### src/rtl/axi_slave_arb_pkg.sv
// Shared types for the axi_slave memory arbiter: grant encoding and memory command struct.
package axi_slave_arb_pkg;

  localparam int ARB_AW = 32;
  localparam int ARB_DW = 32;
  localparam int ARB_SW = ARB_DW / 8;

  typedef enum logic [1:0] {GNT_NONE, GNT_WR, GNT_RD} arb_gnt_t;

  typedef struct packed {
    logic              we;
    logic [ARB_AW-1:0] addr;
    logic [ARB_DW-1:0] wdata;
    logic [ARB_SW-1:0] wstrb;
  } arb_cmd_t;

  // Round-robin partner: after a write the read side is favoured and vice versa.
  function automatic arb_gnt_t other_side(arb_gnt_t g);
    return (g == GNT_WR) ? GNT_RD : GNT_WR;
  endfunction

endpackage

### src/rtl/axi_slave_arb_retq.sv
// In-order read-return queue: synchronous FIFO with occupancy count.
// Push and pop in the same cycle are accepted even when the queue is full.
module axi_slave_arb_retq
  import axi_slave_arb_pkg::*;
#(
  parameter int DEPTH = 4,
  parameter int WIDTH = 32,
  parameter int CW    = $clog2(DEPTH + 1)
) (
  input  logic             clk,
  input  logic             rst_n,
  input  logic             push,
  input  logic [WIDTH-1:0] wdata,
  input  logic             pop,
  output logic [WIDTH-1:0] rdata,
  output logic             empty,
  output logic [CW-1:0]    count
);

  localparam int PW = (DEPTH > 1) ? $clog2(DEPTH) : 1;

  logic [WIDTH-1:0] mem [DEPTH];
  logic [PW-1:0]    wr_ptr;
  logic [PW-1:0]    rd_ptr;
  logic             do_push;
  logic             do_pop;

  function automatic logic [PW-1:0] next_ptr(logic [PW-1:0] p);
    return (p == PW'(DEPTH - 1)) ? '0 : p + 1'b1;
  endfunction

  assign empty   = (count == '0);
  assign do_pop  = pop && !empty;
  assign do_push = push && ((count != CW'(DEPTH)) || do_pop);
  assign rdata   = mem[rd_ptr];

  // Pointer and occupancy bookkeeping.
  always_ff @(posedge clk or negedge rst_n) begin
    if (!rst_n) begin
      wr_ptr <= '0;
      rd_ptr <= '0;
      count  <= '0;
    end else begin
      if (do_push) wr_ptr <= next_ptr(wr_ptr);
      if (do_pop)  rd_ptr <= next_ptr(rd_ptr);
      case ({do_push, do_pop})
        2'b10:   count <= count + 1'b1;
        2'b01:   count <= count - 1'b1;
        default: count <= count;
      endcase
    end
  end

  // Data storage needs no reset; only entries below count are ever read.
  always_ff @(posedge clk) begin
    if (do_push) mem[wr_ptr] <= wdata;
  end

endmodule

### src/rtl/axi_slave_mem_arb.sv
// Shares one single-ported memory command port between the axi_slave write and
// read packet channels: round-robin with grant lock, credit-limited reads and
// an in-order read-return queue.
// Optional build macro AXI_SLV_ARB_WR_BURST_EN: writes may win up to
// WR_BURST_MAX consecutive contested grants before yielding one to a read.
module axi_slave_mem_arb
  import axi_slave_arb_pkg::*;
#(
  parameter int  AW              = ARB_AW,
  parameter int  DW              = ARB_DW,
  parameter int  SW              = DW / 8,
  parameter int  MAX_OUTSTANDING = 4,
  parameter int  WR_BURST_MAX    = 4,
  localparam int CW              = $clog2(MAX_OUTSTANDING + 1)
) (
  input  logic          i_axi_aclk,
  input  logic          i_axi_aresetn,
  input  logic          i_wr_pkt_valid,
  output logic          o_wr_pkt_ready,
  input  logic [AW-1:0] i_wr_pkt_addr,
  input  logic [DW-1:0] i_wr_pkt_data,
  input  logic [SW-1:0] i_wr_pkt_strb,
  input  logic          i_rd_pkt_valid,
  output logic          o_rd_pkt_ready,
  input  logic [AW-1:0] i_rd_pkt_addr,
  output logic          o_rdret_pkt_valid,
  input  logic          i_rdret_pkt_ready,
  output logic [DW-1:0] o_rdret_pkt_data,
  output logic          o_mem_valid,
  input  logic          i_mem_ready,
  output logic          o_mem_we,
  output logic [AW-1:0] o_mem_addr,
  output logic [DW-1:0] o_mem_wdata,
  output logic [SW-1:0] o_mem_wstrb,
  input  logic          i_mem_rvalid,
  input  logic [DW-1:0] i_mem_rdata,
  output logic [CW-1:0] o_rd_outstanding,
  output logic          o_err
);

  localparam logic [CW-1:0] CREDITS_MAX = CW'(MAX_OUTSTANDING);

  if (MAX_OUTSTANDING < 1 || WR_BURST_MAX < 1) begin : g_param_check
    $error("axi_slave_mem_arb: MAX_OUTSTANDING and WR_BURST_MAX must be >= 1");
  end

  arb_gnt_t      gnt;
  arb_gnt_t      last_gnt;
  arb_gnt_t      lock_gnt;
  logic          lock;
  arb_cmd_t      cmd;
  logic [CW-1:0] credits;
  logic          wr_elig;
  logic          rd_elig;
  logic          wr_first;
  logic          mem_hs;
  logic          wr_hs;
  logic          rd_hs;
  logic          ret_hs;
  logic          rvalid_bad;
  logic          retq_push;
  logic          retq_empty;
  logic [CW-1:0] retq_count;

  assign wr_elig = i_wr_pkt_valid;
  assign rd_elig = i_rd_pkt_valid && (credits != '0);

`ifdef AXI_SLV_ARB_WR_BURST_EN
  localparam int BW = $clog2(WR_BURST_MAX + 1);
  logic [BW-1:0] burst_cnt;

  assign wr_first = (last_gnt == GNT_RD) || (burst_cnt < BW'(WR_BURST_MAX));

  // Counts consecutive write handshakes; a read grant or an idle write side restarts the burst.
  always_ff @(posedge i_axi_aclk or negedge i_axi_aresetn) begin
    if (!i_axi_aresetn) begin
      burst_cnt <= '0;
    end else if (!i_wr_pkt_valid || rd_hs) begin
      burst_cnt <= '0;
    end else if (wr_hs && (burst_cnt < BW'(WR_BURST_MAX))) begin
      burst_cnt <= burst_cnt + 1'b1;
    end
  end
`else
  assign wr_first = (other_side(last_gnt) == GNT_WR);
`endif

  // Grant selection; reset forces no grant so the command port is quiet while held in reset.
  always_comb begin
    gnt = GNT_NONE;
    if (!i_axi_aresetn) gnt = GNT_NONE;
    else if (lock) gnt = lock_gnt;
    else if (wr_elig && rd_elig) gnt = wr_first ? GNT_WR : GNT_RD;
    else if (wr_elig) gnt = GNT_WR;
    else if (rd_elig) gnt = GNT_RD;
  end

  // Steer the granted request onto the memory command port; reads carry zero data and strobes.
  always_comb begin
    cmd         = '0;
    o_mem_valid = 1'b0;
    case (gnt)
      GNT_WR: begin
        cmd.we      = 1'b1;
        cmd.addr    = i_wr_pkt_addr;
        cmd.wdata   = i_wr_pkt_data;
        cmd.wstrb   = i_wr_pkt_strb;
        o_mem_valid = i_wr_pkt_valid;
      end
      GNT_RD: begin
        cmd.addr    = i_rd_pkt_addr;
        o_mem_valid = i_rd_pkt_valid;
      end
      default: ;
    endcase
  end

  assign o_mem_we       = cmd.we;
  assign o_mem_addr     = cmd.addr;
  assign o_mem_wdata    = cmd.wdata;
  assign o_mem_wstrb    = cmd.wstrb;
  assign o_wr_pkt_ready = (gnt == GNT_WR) && i_mem_ready;
  assign o_rd_pkt_ready = (gnt == GNT_RD) && i_mem_ready;

  assign mem_hs = o_mem_valid && i_mem_ready;
  assign wr_hs  = mem_hs && (gnt == GNT_WR);
  assign rd_hs  = mem_hs && (gnt == GNT_RD);
  assign ret_hs = o_rdret_pkt_valid && i_rdret_pkt_ready;

  // Data returned with nothing outstanding, or into a full queue not draining this cycle, is dropped.
  assign rvalid_bad = i_mem_rvalid &&
                      ((credits == CREDITS_MAX) || ((retq_count == CREDITS_MAX) && !ret_hs));
  assign retq_push  = i_mem_rvalid && !rvalid_bad;

  // Grant lock holds a stalled command stable; last-grant advances on every accepted command.
  always_ff @(posedge i_axi_aclk or negedge i_axi_aresetn) begin
    if (!i_axi_aresetn) begin
      lock     <= 1'b0;
      lock_gnt <= GNT_NONE;
      last_gnt <= GNT_RD;
    end else begin
      if (o_mem_valid && !i_mem_ready) begin
        lock     <= 1'b1;
        lock_gnt <= gnt;
      end else begin
        lock <= 1'b0;
      end
      if (mem_hs) last_gnt <= gnt;
    end
  end

  // Read credits: consumed when a read is issued, returned when its data is delivered.
  always_ff @(posedge i_axi_aclk or negedge i_axi_aresetn) begin
    if (!i_axi_aresetn) begin
      credits <= CREDITS_MAX;
    end else begin
      case ({rd_hs, ret_hs})
        2'b10:   credits <= credits - 1'b1;
        2'b01:   credits <= credits + 1'b1;
        default: credits <= credits;
      endcase
    end
  end

  // Sticky protocol-error flag, cleared only by reset.
  always_ff @(posedge i_axi_aclk or negedge i_axi_aresetn) begin
    if (!i_axi_aresetn) o_err <= 1'b0;
    else if (rvalid_bad) o_err <= 1'b1;
  end

  assign o_rd_outstanding  = CREDITS_MAX - credits;
  assign o_rdret_pkt_valid = !retq_empty;

  axi_slave_arb_retq #(
    .DEPTH (MAX_OUTSTANDING),
    .WIDTH (DW),
    .CW    (CW)
  ) u_retq (
    .clk   (i_axi_aclk),
    .rst_n (i_axi_aresetn),
    .push  (retq_push),
    .wdata (i_mem_rdata),
    .pop   (ret_hs),
    .rdata (o_rdret_pkt_data),
    .empty (retq_empty),
    .count (retq_count)
  );

endmodule

### config.mk
export PLATFORM = asap7
export DESIGN_NAME = axi_slave_mem_arb
export DESIGN_NICKNAME = d
export VERILOG_FILES = /design/src/rtl/axi_slave_arb_pkg.sv /design/src/rtl/axi_slave_arb_retq.sv /design/src/rtl/axi_slave_mem_arb.sv
export SDC_FILE = /design/constraint.sdc
export NUM_CORES = 1
export LEC_CHECK = 0
export BUFFER_PORTS_ARGS = -buffer_cell BUFx2_ASAP7_75t_R
export CORE_ASPECT_RATIO = 0.6
export CORE_UTILIZATION = 50
export CORNER = TC
export CTS_BUF_LIST = BUFx8_ASAP7_75t_R
export DETAILED_ROUTE_END_ITERATION = 8
export HOLD_SLACK_MARGIN = 12.0
export PLACE_DENSITY = 0.82
export SLEW_MARGIN = 20
export SYNTH_ARGS = -nofsm -noshare
export SYNTH_HDL_FRONTEND = slang
export SYNTH_HIERARCHICAL = 1
export SYNTH_MINIMUM_KEEP_SIZE = 0
export SYNTH_SLANG_ARGS = --single-unit
export TNS_END_PERCENT = 5
### constraint.sdc
# times in ps, capacitances in fF
create_clock -name i_axi_aclk -period 360 [get_ports i_axi_aclk]
set_input_delay 72 -clock i_axi_aclk [delete_from_list [all_inputs] [get_ports i_axi_aclk]]
set_output_delay 72 -clock i_axi_aclk [all_outputs]
set_load 10 [all_outputs]
# Yosys cells after proc, flatten, opt, wreduce, memory -nomap -nowiden
# Memories as Yosys holds them, arrays and structs flattened.
# Cells that the tools add are included.
[op_classes] n_addsub=7 eq_ne=13 n_mux=18 reduce_logical=23
[op_table] operator="one-hot mux 32 bit (2 select lines)" n=1
[op_table] operator="two-way mux 36 bit" n=1
[op_table] operator="two-way mux 2 bit" n=9
[op_table] operator="logical AND 1 bit" n=13
[op_table] operator="one-hot mux 3 bit (2 select lines)" n=2
[op_table] operator="== test 2 x 1 -> 1 bit, second input constant" n=5
[op_table] operator="== test 2 bit, second input constant" n=5
[op_table] operator="adder 3 x 1 -> 3 bit, second input constant" n=2
[op_table] operator="== test 3 bit, second input constant" n=2
[op_table] operator="subtractor 3 x 1 -> 3 bit, second input constant" n=2
[op_table] operator="adder 2 x 1 -> 2 bit, second input constant" n=2
[op_table] operator="logical NOT 1 bit" n=4
[op_table] operator="two-way mux 1 bit" n=4
[op_table] operator="nonzero test 2 bit" n=2
[op_table] operator="logical NOT 3 bit" n=1
[op_table] operator="inequality test 3 bit, second input constant" n=1
[op_table] operator="nonzero test 3 bit" n=1
[op_table] operator="subtractor 3 bit, first input constant" n=1
[op_table] operator="logical OR 1 bit" n=2
[op_table] operator="one-hot mux 1 bit (2 select lines)" n=1
[totals] register_bits=16 mem_bits_rw=128 output_inout_bits=109 word_cells=70 memories=1
[mem_list] memory="u_retq.mem" depth=4 width=32 rd=1 rd_clocked_by_memory_dff=0 write_ports=1 line="axi_slave_arb_retq.sv:22" text="logic [WIDTH-1:0] mem [DEPTH];"

# Depth between registers and ports, before layout
# Gate-level depths: netlist of run 1.
[logic_depth] word_depth=13 ltp_mapped=14 depth_no_buf=9

# Hierarchy
# Netlist of run 1, hierarchy kept.
[modules_own_cells] module="axi_slave_arb_retq" n_inst=1 cells_each=719 area_each_um2=92.029 seq_area_each_um2=39.978
[modules_own_cells] module="axi_slave_mem_arb" n_inst=1 cells_each=171 area_each_um2=19.450 seq_area_each_um2=3.412

# Least setup slack after synthesis of run 1
# OpenSTA, ideal clock, no wires.
[synth_path] path_type="flip-flop to flip-flop" start="reg u_retq.count[0]" end="mem u_retq.mem[3][24]" setup_ps=17.5 arrival_time_ps=419.9 required_ps=342.5 setup_slack_ps=-77.4 stages_incl_launch_ff=13 path_buffers=3 path_cell_list="DFFASRHQNx1 -> AND3x1 -> BUFx2 -> INVx1 -> NAND2x1 -> AO32x1 -> NOR2x1 -> BUFx3 -> INVx1 -> AO211x2 -> BUFx2 -> OR3x1 -> OA21x2"
[synth_between] elab_chain_cells=12
[synth_lines] element="from (decl)" line="axi_slave_arb_retq.sv:17" text="output logic [CW-1:0] count"
[synth_lines] element="from (signal assigned)" line="axi_slave_arb_retq.sv:47" text="2'b10: count <= count + 1'b1;"
[synth_lines] element="from (signal assigned)" line="axi_slave_arb_retq.sv:48" text="2'b01: count <= count - 1'b1;"
[synth_lines] element="from (signal assigned)" line="axi_slave_arb_retq.sv:49" text="default: count <= count;"
[synth_lines] element="logical NOT 3 bit" line="axi_slave_arb_retq.sv:32" text="assign empty = (count == '0);"
[synth_lines] element="net retq_empty" line="axi_slave_mem_arb.sv:62" text="logic retq_empty;"
[synth_lines] element="logical NOT 1 bit" line="axi_slave_mem_arb.sv:172" text="assign o_rdret_pkt_valid = !retq_empty;"
[synth_lines] element="net o_rdret_pkt_valid" line="axi_slave_mem_arb.sv:26" text="output logic o_rdret_pkt_valid,"
[synth_lines] element="logical AND 1 bit" line="axi_slave_mem_arb.sv:128" text="assign ret_hs = o_rdret_pkt_valid && i_rdret_pkt_ready;"
[synth_lines] element="logical NOT 1 bit" line="axi_slave_mem_arb.sv:132" text="((credits == CREDITS_MAX) || ((retq_count == CREDITS_MAX) && !ret_hs));"
[synth_lines] element="logical AND 1 bit" line="axi_slave_mem_arb.sv:132"
[synth_lines] element="logical OR 1 bit" line="axi_slave_mem_arb.sv:132"
[synth_lines] element="logical AND 1 bit" line="axi_slave_mem_arb.sv:131" text="assign rvalid_bad = i_mem_rvalid &&"
[synth_lines] element="logical NOT 1 bit" line="axi_slave_mem_arb.sv:133" text="assign retq_push = i_mem_rvalid && !rvalid_bad;"
[synth_lines] element="logical AND 1 bit" line="axi_slave_mem_arb.sv:133"
[synth_lines] element="net retq_push" line="axi_slave_mem_arb.sv:61" text="logic retq_push;"
[synth_lines] element="logical AND 1 bit" line="axi_slave_arb_retq.sv:34" text="assign do_push = push && ((count != CW'(DEPTH)) || do_pop);"
[synth_lines] element="two-way mux 1 bit" line="axi_slave_arb_retq.sv:56" text="if (do_push) mem[wr_ptr] <= wdata;"
[synth_lines] element="two-way mux 1 bit (implied by the code)" line="axi_slave_arb_retq.sv:56"
[synth_lines] element="to (decl)" line="axi_slave_arb_retq.sv:22"
# The timed path passes the listed nets, and every way through them passes these cells.

# Worst setup path after layout of run 1
[layout_path] start="reg credits[1]" end="out o_mem_addr[18]"
[layout_between] elab_chain_cells=9
[layout_lines] element="from (decl)" line="axi_slave_mem_arb.sv:52" text="logic [CW-1:0] credits;"
[layout_lines] element="from (signal assigned)" line="axi_slave_mem_arb.sv:158" text="2'b10: credits <= credits - 1'b1;"
[layout_lines] element="from (signal assigned)" line="axi_slave_mem_arb.sv:159" text="2'b01: credits <= credits + 1'b1;"
[layout_lines] element="from (signal assigned)" line="axi_slave_mem_arb.sv:160" text="default: credits <= credits;"
[layout_lines] element="nonzero test 3 bit (*)" line="axi_slave_mem_arb.sv:66" text="assign rd_elig = i_rd_pkt_valid && (credits != '0);"
[layout_lines] element="logical AND 1 bit (*)" line="axi_slave_mem_arb.sv:66"
[layout_lines] element="two-way mux 2 bit" line="axi_slave_mem_arb.sv:95" text="else if (rd_elig) gnt = GNT_RD;"
[layout_lines] element="two-way mux 2 bit" line="axi_slave_mem_arb.sv:94" text="else if (wr_elig) gnt = GNT_WR;"
[layout_lines] element="two-way mux 2 bit (*)" line="axi_slave_mem_arb.sv:93" text="else if (wr_elig && rd_elig) gnt = wr_first ? GNT_WR : GNT_RD;"
[layout_lines] element="two-way mux 2 bit (*)" line="axi_slave_mem_arb.sv:92" text="else if (lock) gnt = lock_gnt;"
[layout_lines] element="two-way mux 2 bit (*)" line="axi_slave_mem_arb.sv:91" text="if (!i_axi_aresetn) gnt = GNT_NONE;"
[layout_lines] element="== test 2 bit / == test 2 x 1 -> 1 bit (equally long branches)" line="axi_slave_mem_arb.sv:102" text="case (gnt)"
[layout_lines] element="one-hot mux 32 bit (2 select lines) (*)" line="axi_slave_mem_arb.sv:102"
[layout_lines] element="to (decl)" line="axi_slave_mem_arb.sv:32" text="output logic [AW-1:0] o_mem_addr,"
# Every way passes the cells marked *; elsewhere a longest branch is shown, timed or not.

==> out/metrics.cfg, run 1 <==
[status]
status=finished, violations left
failed_checks=negative setup slack

[die]
die_h_um=13.6
row_count=42
ioPinCount=248
dieArea_um2=289
die_w_um=21.3
coreArea_um2=218
initial_core_util=0.511

[layout]
utilization=0.648
drive_above_1_share=0.457
ff_latch_area_um2=43.4
nNetsFinal=1283
multiInputGateArea_um2=58.0
final_cells=1241
n_antenna_cell=0
fillers=1058
syn2layout_area_growth_pct=26.7
final_common_cell=BUFx2
mostFrequentLayoutCells=BUFx2, DFFHQNx1, AO21x1

[timing]
finalHoldViolCount=0
fin_crit_ps=423
tns_ps=-4601
maxSlewHeadroom=0.522
worst_pin_slew_ps=153
slew_violations=0
setup-violations-final=104
rsz0062_at_grt=true
finalClockSkew_ps=4.11
period_share=1.18
fmax_mhz=2360
setup_ws_ps=-63.3

[logic_synthesis]
seq_area_frac_synth=0.389
ys.flop_type=DFFHQNx1
avgSynthCellArea_um2=0.125
synth_cells=890
synth_cell_types=38
ys.warnings.count=33
ys_ff_latch=144
async_flop_share=0.111
syn-cell-area_um2=111

[clock_tree]
clkSinkCount=144
cts.hold.buffers_added=0
path_clk_slew_ps=16
cts_buffers=17
clk_latency_ps=64
clockRootBuffer=BUFx8
cts-htree-levels=4
tritoncts=built
clockBufferDepth=2

[power]
irDropWorstVdd_mv=12.1
p_per_area_nw_per_um2=26200
p_leak_nw=130

[critical_path]
worstPathArrival_ps=351
crit_required_ps=288
critPathBufInv=2
cp_cell_sequence=AND3x2, OR5x2, AND3x4, BUFx12f, AO32x2, BUFx6f
start_kind=flip-flop
slowest_delay_ps=63
rr_startpoint=u_retq/count[1]
ff2ff_setup_slack_ps=14
r2r_cells=9
worstSetupPathType=reg2out
crit_family=simple AND/OR/NAND/NOR gates
r2r-end=u_retq/mem[1][19]
crit_slowest_cell=OR5x2
critPathCaptureType=primary output
cp_max_fo=17

[global_routing]
use_m2=0.271
overflow=0
grt_max_degree=83
first_global_vias=8573
grt_pass1_wl_um=4300
use_m4=0.0571
grt-busiest-layer=M2
use_m3=0.201
grt_usage=0.116

[hold_path]
hold_start=i_mem_rvalid
hold_depth=2
min_to=o_err
hold_path_class=in2reg

[routing]
initialDrtViolationCount=170
wl_m2_um=1040
postRouteAntennaNets=0
dr.pass1.iters=4
finalWirelength_um=2810
routedWlPerCell_um=2.26
wl_m4_um=379
via_per_inst=7.51
vias=9320
drc=0
dr_wl_m3_um=1220

[flow_run]
maxCapViolations=0

[placed_design]
io_buffers=247
dp_slack_ps=-19.2
finalWeightedCongestion=0.663
hpwl_um=1930
dp_cells=1202

-- synth_stat cells (all sizes together), types with 4 or more instances --
cell	n	area (µm²)
OR5	4	0.496
OA21	69	7.04
AND3	47	4.24
AO32	35	4.51
OR3	39	3.41
OA211	34	3.97
NOR2	69	6.04
AO21	136	12.3
AOI21	35	4.08
DFFASRHQN	16	6.07
OAI21	4	0.467
DFFHQN	128	37.3
XNOR2	7	1.12
NAND2	73	6.44
BUF	78	6.77
INV	88	3.86
AND2	10	0.933
AND4	5	0.539
-- sequential cells by signal (all words and copies together) (netlist names) --
| register | cells |
|---|---|
| lock | 1 |
| o_err | 1 |
| lock_gnt | 2 |
| credits | 3 |
| last_gnt | 2 |
| u_retq/wr_ptr | 2 |
| u_retq/mem | 128 |
| u_retq/count | 3 |
| u_retq/rd_ptr | 2 |
-- cell type report --
class / count / area share
multi-input combinational: 579 / 0.411
sequential: 144 / 0.307
timing repair buffer: 298 / 0.201
inverter: 88 / 0.0279
clock buffer: 19 / 0.0235
tap: 84 / 0.0173
clock inverter: 13 / 0.00754
tie: 16 / 0.00496
-- metal layers --
layer,share of wire,vias to the layer above
M6,0,0
M1,-,3550
M7,0,-
M4,0.13,213
M5,0.061,0
M2,0.37,4853
M3,0.43,704
-- worst max path at each step --
stage / start / to / cells past startpoint
3_3_place_gp: i_rd_pkt_valid / o_mem_addr[19] / 7
5_1_grt: credits[1] / o_mem_addr[18] / 6
2_1_floorplan: credits[1] / o_mem_addr[0] / 5
3_5_place_dp: i_rd_pkt_valid / o_mem_addr[19] / 7
6_report: credits[1] / o_mem_addr[18] / 6
4_1_cts: credits[1] / o_mem_wdata[27] / 6
-- kinds of logic (layout without fill, tap and decap cells) --
kind of cell	after synthesis	in the layout	share of synthesized area
other	2	16	0.000785
buffers and inverters	166	418	0.0953
xor gates and xnor gates	8	8	0.0115
DFF	144	144	0.389
AOI/OAI and AO/OA	319	319	0.301
and+or+nand+nor	251	252	0.202
-- stage by stage --
step	cell area (µm²)	power, mW	hold slack (ps)
2_1_floorplan	114	2.95	45.3
3_5_place_dp	131	3.22	61.8
6_report	141	3.70	30.8
5_1_grt	141	3.81	28.1
3_3_place_gp	131	3.20	62.2
4_1_cts	140	3.65	28.7
-- timing repair --
action / 4_1_cts / 5_1_grt
gates resized for setup: 179 / 39
pin swaps: 34 / 12
setup buffers: 2 / 1
endpoints found under the setup margin: 104 / 142
gates cloned: 3 / 1
-- power breakdown --
| part | internal (mW) | leakage [nW] | switching (mW) |
|---|---|---|---|
| registers | 0.909 | 32.1 | 0.160 |
| clock network | 0.194 | 5.74 | 0.189 |
| logic | 0.944 | 91.9 | 1.30 |
Note: power is estimated with default switching activity, not from simulation.
==> run 2: changes to the inputs <==
- PLACE_DENSITY: 0.82 -> 0.85
==> out/metrics.cfg, run 2 (synthesized netlist as in run 1, its figures left out) <==
[layout]
ff_latch_area_um2=43.4  ; unchanged
drive_above_1_share=0.460  ; +0.00273
largest_reg_flops=128  ; unchanged
n_antenna_cell=0  ; unchanged
nNetsFinal=1289  ; +0.47%
largest-register=u_retq/mem
syn2layout_area_growth_pct=30.8
utilization=0.669  ; +0.0213
top_regs=u_retq/mem x128, credits x3, u_retq/count x3
fillers=1049  ; -0.85%
final_common_cell=BUFx2
multiInputGateArea_um2=58.3  ; +0.48%
mostFrequentLayoutCells=BUFx2, DFFHQNx1, AO21x1

[critical_path]
crit_required_ps=288  ; about the same
r2r_cells=10  ; +1
cp_max_fo=25  ; +8
worstPathArrival_ps=349  ; -3 ps
critPathCaptureType=primary output
worstSetupPathType=reg2out
start_kind=flip-flop

[timing]
finalHoldViolCount=0  ; unchanged
period_share=1.17  ; -0.00789
maxSlewHeadroom=0.661  ; +0.139
finalClockSkew_ps=5.15  ; +1.05 ps
worst_pin_slew_ps=108  ; -44.4 ps
setup_ws_ps=-60.5  ; +2.84 ps
fin_crit_ps=421  ; -2.84 ps
fmax_mhz=2380  ; +0.68%
whs_ps=32.1  ; +1.32 ps
slew_violations=0  ; unchanged
setup-violations-final=92  ; -12%
rsz0062_at_grt=true

[power]
power_mw=3.83  ; +3.5%
irDropWorstVdd_mv=12.2  ; +1.2%
p_per_area_nw_per_um2=26200  ; +0.17%
p_leak_nw=140  ; +7.8%

[routing]
via_per_inst=7.59  ; +1.0%
wl_m4_um=401  ; +5.8%
postRouteAntennaNets=0  ; unchanged
drc=0  ; unchanged
wl_m2_um=1040  ; +0.19%
initialDrtViolationCount=193  ; +14%
routedWlPerCell_um=2.27  ; +0.42%
dr_wl_m3_um=1220  ; +0.33%
dr.pass1.iters=4  ; unchanged
finalWirelength_um=2830  ; +0.75%
vias=9444  ; +1.3%

[clock_tree]
clkSinkCount=144  ; unchanged
cts_buffers=17  ; unchanged
path_clk_slew_ps=15  ; about the same
tritoncts=built
cts-htree-levels=4  ; unchanged
clockBufferDepth=2  ; unchanged
clockRootBuffer=BUFx8
cts.hold.buffers_added=0  ; unchanged
clk_latency_ps=64  ; about the same

[global_routing]
first_global_vias=8417  ; -1.8%
grt_max_degree=45  ; -46%
use_m3=0.203  ; +0.00172
use_m2=0.263  ; -0.00749
use_m4=0.0578  ; +0.000670
grt-busiest-layer=M2
overflow=0  ; unchanged
grt_pass1_wl_um=4260  ; -0.95%
grt_usage=0.115  ; -0.00182

[hold_path]
hold_path_class=in2reg
hold_depth=2  ; unchanged

[die]
dieArea_um2=289  ; unchanged
die_h_um=13.6  ; unchanged
coreArea_um2=218  ; unchanged
die_w_um=21.3  ; unchanged
row_count=42  ; unchanged
initial_core_util=0.511  ; unchanged
ioPinCount=248  ; unchanged

[placed_design]
hpwl_um=1890  ; -2.3%
io_buffers=247  ; unchanged
finalWeightedCongestion=0.615  ; -7.2%
dp_slack_ps=-16.2  ; +2.95 ps

[flow_run]
maxCapViolations=0  ; unchanged

[status]
failed_checks=negative setup slack
status=finished, violations left

==> run 2: cell count changes in the layout (fill, tap and decap cells not counted), sizes merged <==
cell / delta
BUF: +6
INV: -2
==> run 2: power by group <==
group	switching, mW	internal [mW]
registers	0.161	0.909
clock network	0.180	0.190
logic	1.33	1.05
total	1.67	2.15
==> run 2: worst paths after layout <==
path                                  from           endpoint  slack, ps
min in group asynchronous    i_axi_aresetn        last_gnt[0]         35
hold reg to reg                lock_gnt[0]        lock_gnt[0]         62
max in group asynchronous    i_axi_aresetn         credits[2]        278
hold / removal                i_mem_rvalid              o_err         32
setup reg to reg           u_retq/count[0]  u_retq/mem[0][23]          4
setup / recovery                credits[1]     o_mem_addr[12]        -61
==> run 2: layout make-up <==
class | count | area share
Clock buffer | 19 | 0.0228
Clock inverter | 11 | 0.00570
Tie cell | 16 | 0.00480
Multi-Input combinational cell | 579 | 0.400
Inverter | 88 | 0.0270
Sequential cell | 144 | 0.297
Tap cell | 84 | 0.0168
Timing Repair Buffer | 304 | 0.226
==> run 2: layer usage <==
layer | vias to the layer above | share of wire
M1 | 3560 | -
M2 | 4939 | 0.37
M3 | 756 | 0.43
M4 | 187 | 0.14
M5 | 2 | 0.058
M6 | 0 | 0
M7 | - | 0
==> run 2: timing repair <==
action	in CTS	in global routing
endpoints found under the setup margin	97	103
setup buffers	1	1
gates resized for setup	300	25
gates cloned	4	4
pin swaps	37	16
==> run 2: per-stage QoR <==
stage          setup TNS [ps]  area (µm²)  cells
6_report                -4066         146   1245
3_5_place_dp             -646         131   1205
2_1_floorplan            -403         114    904
5_1_grt                 -5102         146   1245
4_1_cts                 -3564         144   1240
3_3_place_gp             -522         131   1205
==> run 2: critical path, stage by stage (launching register included) <==
cell and delay, ps:
DFFASRHQNx1 61, AND3x1 27, OR5x2 64, AND3x4 39, BUFx12f 26, AO32x2 38, BUFx6f 24
==> run 3: changes to the inputs <==
- CORE_UTILIZATION: 50 -> 49
- PLACE_DENSITY: 0.85 -> 0.84
- REMOVE_ABC_BUFFERS: default -> 1
- SYNTH_HIERARCHICAL: 1 -> default
- SYNTH_MINIMUM_KEEP_SIZE: 0 -> default
==> out/metrics.cfg, run 3 <==
[status]
status=finished, violations left
failed_checks=negative setup slack

[layout]
nNetsFinal=1217  ; -5.6%
drive_above_1_share=0.435  ; -0.0246
largest-register=u_retq.mem
largest_reg_flops=128  ; unchanged
final_cells=1175  ; -5.6%
syn2layout_area_growth_pct=27.6
mostFrequentLayoutCells=NOR2x1, BUFx2, AO21x1
top_regs=u_retq.mem x128, credits x3, u_retq.count x3
n_antenna_cell=0  ; unchanged
fillers=1072  ; +2.2%
final_common_cell=NOR2x1
design_area_um2=136  ; -6.4%
utilization=0.633  ; -0.0360

[routing]
postRouteAntennaNets=0  ; unchanged
dr.pass1.iters=4  ; unchanged
initialDrtViolationCount=230  ; +19%
vias=8165  ; -14%
via_per_inst=6.95  ; -8.4%
drc=0  ; unchanged
routedWlPerCell_um=2.06  ; -9.2%
finalWirelength_um=2430  ; -14%

[logic_synthesis]
seq_area_frac_synth=0.406  ; +0.0165
ys_ff_latch=144  ; unchanged
synth_top_cell_by_area=DFFHQNx1
synthTopCellsByCount=NOR2x1, AO21x1, DFFHQNx1, INVx1, AO21x2
synth-compound-area-share=0.256  ; -0.0451
synth-xor-area-share=0.0195  ; +0.00799
yosys.area_share.simple=0.216  ; +0.0142
async_flop_share=0.111  ; unchanged
synth_cells=832  ; -6.5%
avgSynthCellArea_um2=0.129  ; +2.6%
synth_cell_types=31  ; -18%
synthAdderAreaFrac=0  ; unchanged
syn-cell-area_um2=107  ; -4.1%
ys.warnings.count=1  ; -97%
synth.most_common_cell=NOR2x1
yosysTopAreaCellShare=0.349  ; +0.0142
synth_comb_area_leader=compound AO/OA/AOI/OAI gates
synthTopCellsByArea=DFFHQNx1, NOR2x1, AO21x1, DFFASRHQNx1, AO21x2
ys.flop_type=DFFHQNx1

[critical_path]
cp-endpoint=u_retq.mem[0][9]
crit_required_ps=417  ; +129 ps
start_kind=flip-flop
r2r-end=u_retq.mem[0][9]
worstPathArrival_ps=461  ; +113 ps
ff2ff_setup_slack_ps=-45  ; -49 ps
critPathCaptureType=flip-flop
r2r_cells=9  ; -1
worstSetupPathType=reg2reg
rr_startpoint=credits[0]
cp_max_fo=64  ; +160%
startpoint=credits[0]

[die]
initial_core_util=0.496  ; -0.0152
coreArea_um2=216  ; -1.1%
die_w_um=21.1  ; -0.96%
ioPinCount=248  ; unchanged
die_h_um=13.4  ; -0.91%
dieArea_um2=283  ; -1.9%
row_count=42  ; unchanged

[clock_tree]
clkSinkCount=144  ; unchanged
cts.hold.buffers_added=0  ; unchanged
tritoncts=built
path_clk_slew_ps=18  ; +3 ps
clockBufferDepth=2  ; unchanged
clk_latency_ps=64  ; about the same
cts-htree-levels=4  ; unchanged
cts_buffers=17  ; unchanged
clockRootBuffer=BUFx8

[timing]
maxSlewHeadroom=0.340  ; -0.320
worst_pin_slew_ps=211  ; +103 ps
tns_ps=-3331  ; +735 ps
setup-violations-final=116  ; +26%
setup_ws_ps=-44.7  ; +15.8 ps
period_share=1.12  ; -0.0439
fmax_mhz=2470  ; +3.9%
rsz0062_at_grt=true
slew_violations=0  ; unchanged
finalClockSkew_ps=4.99  ; -0.165 ps
finalHoldViolCount=0  ; unchanged
fin_crit_ps=405  ; -15.8 ps

[power]
p_per_area_nw_per_um2=26600  ; +1.2%
p_leak_nw=127  ; -9.0%
irDropWorstVdd_mv=13.5  ; +10%

[placed_design]
finalWeightedCongestion=0.680  ; +11%
dp_cells=1142  ; -5.2%
hpwl_um=1710  ; -9.6%
io_buffers=247  ; unchanged
dp_slack_ps=1.92  ; +18.2 ps
placedInstanceArea_um2=124  ; -5.5%

[flow_run]
maxCapViolations=0  ; unchanged

[global_routing]
grt_pass1_wl_um=3730  ; -12%
first_global_vias=7518  ; -11%
grt_max_degree=65  ; +44%
overflow=0  ; unchanged
grt_usage=0.104  ; -0.0108

[hold_path]
hold_path_class=in2async

==> run 3: final cells by class <==
class                      count  area [µm²]  share of cell area
multi-input combinational    546        53.0               0.389
tie                           16       0.700             0.00513
timing repair buffer         275        29.1               0.213
inverter                      78        3.44              0.0252
sequential                   144        43.4               0.318
clock buffer                  17        2.97              0.0218
tap                           84        2.45              0.0180
clock inverter                15        1.39              0.0102
==> run 3: worst max-delay path, stage by stage (launching register included) <==
cell         delay [ps]
DFFASRHQNx1          62
BUFx3                28
AND2x2               24
AO32x1               33
OR2x2                40
INVx2                14
AND3x1               33
BUFx24               32
NOR2x1               31
AO21x2               32
==> run 3: how the worst min path moves through the flow <==
stage | startpoint | endpoint | slack (ps)
after floorplan | i_axi_aresetn | credits[2] | 45
after global placement | lock_gnt[1] | lock_gnt[1] | 59
after detailed placement | lock_gnt[1] | lock_gnt[1] | 59
after CTS | i_mem_rvalid | o_err | 28
after global routing | i_axi_aresetn | credits[0] | 27
final | i_axi_aresetn | u_retq.count[1] | 30
==> run 3: logic make-up (layout without fill, tap and decap cells) <==
family,Yosys count,after routing
compound gates,272,272
simple gates,261,261
flops,144,144
buf+inv,141,385
xor+xnor,13,13
other cells,1,16
==> run 3: per-stage QoR <==
| stage | hold WS [ps] | power, mW |
|---|---|---|
| 6_report | 30.0 | 3.63 |
| 3_5_place_dp | 58.8 | 3.04 |
| 2_1_floorplan | 45.3 | 2.63 |
| 3_3_place_gp | 58.9 | 3.03 |
| 5_1_grt | 27.4 | 3.74 |
| 4_1_cts | 28.5 | 3.61 |
==> run 3: routing by layer <==
| metal | part of all wire | vias to the layer above | GRT usage | wire length (µm) |
|---|---|---|---|---|
| M3 | 0.44 | 504 | 0.180 | 1060 |
| M6 | 0 | 0 | 0 | 0 |
| M2 | 0.39 | 4233 | 0.241 | 947 |
| M7 | 0 | - | 0 | 0 |
| M4 | 0.11 | 223 | 0.0489 | 258 |
| M5 | 0.065 | 0 | 0.0448 | 158 |
| M1 | - | 3205 | - | - |
==> run 3: power breakdown <==
group | internal, mW | total [mW] | leakage, nW | switching, mW
combinational | 1.00 | 2.15 | 89.6 | 1.15
sequential | 0.919 | 1.11 | 32.2 | 0.191
clock | 0.177 | 0.367 | 5.35 | 0.190
total | 2.10 | 3.63 | 127 | 1.53
==> run 3: what timing repair did <==
action | CTS | global route
pin swaps | 1 | 2
setup buffers | 1 | 0
gates resized for setup | 287 | 28
setup endpoints to repair | 104 | 142
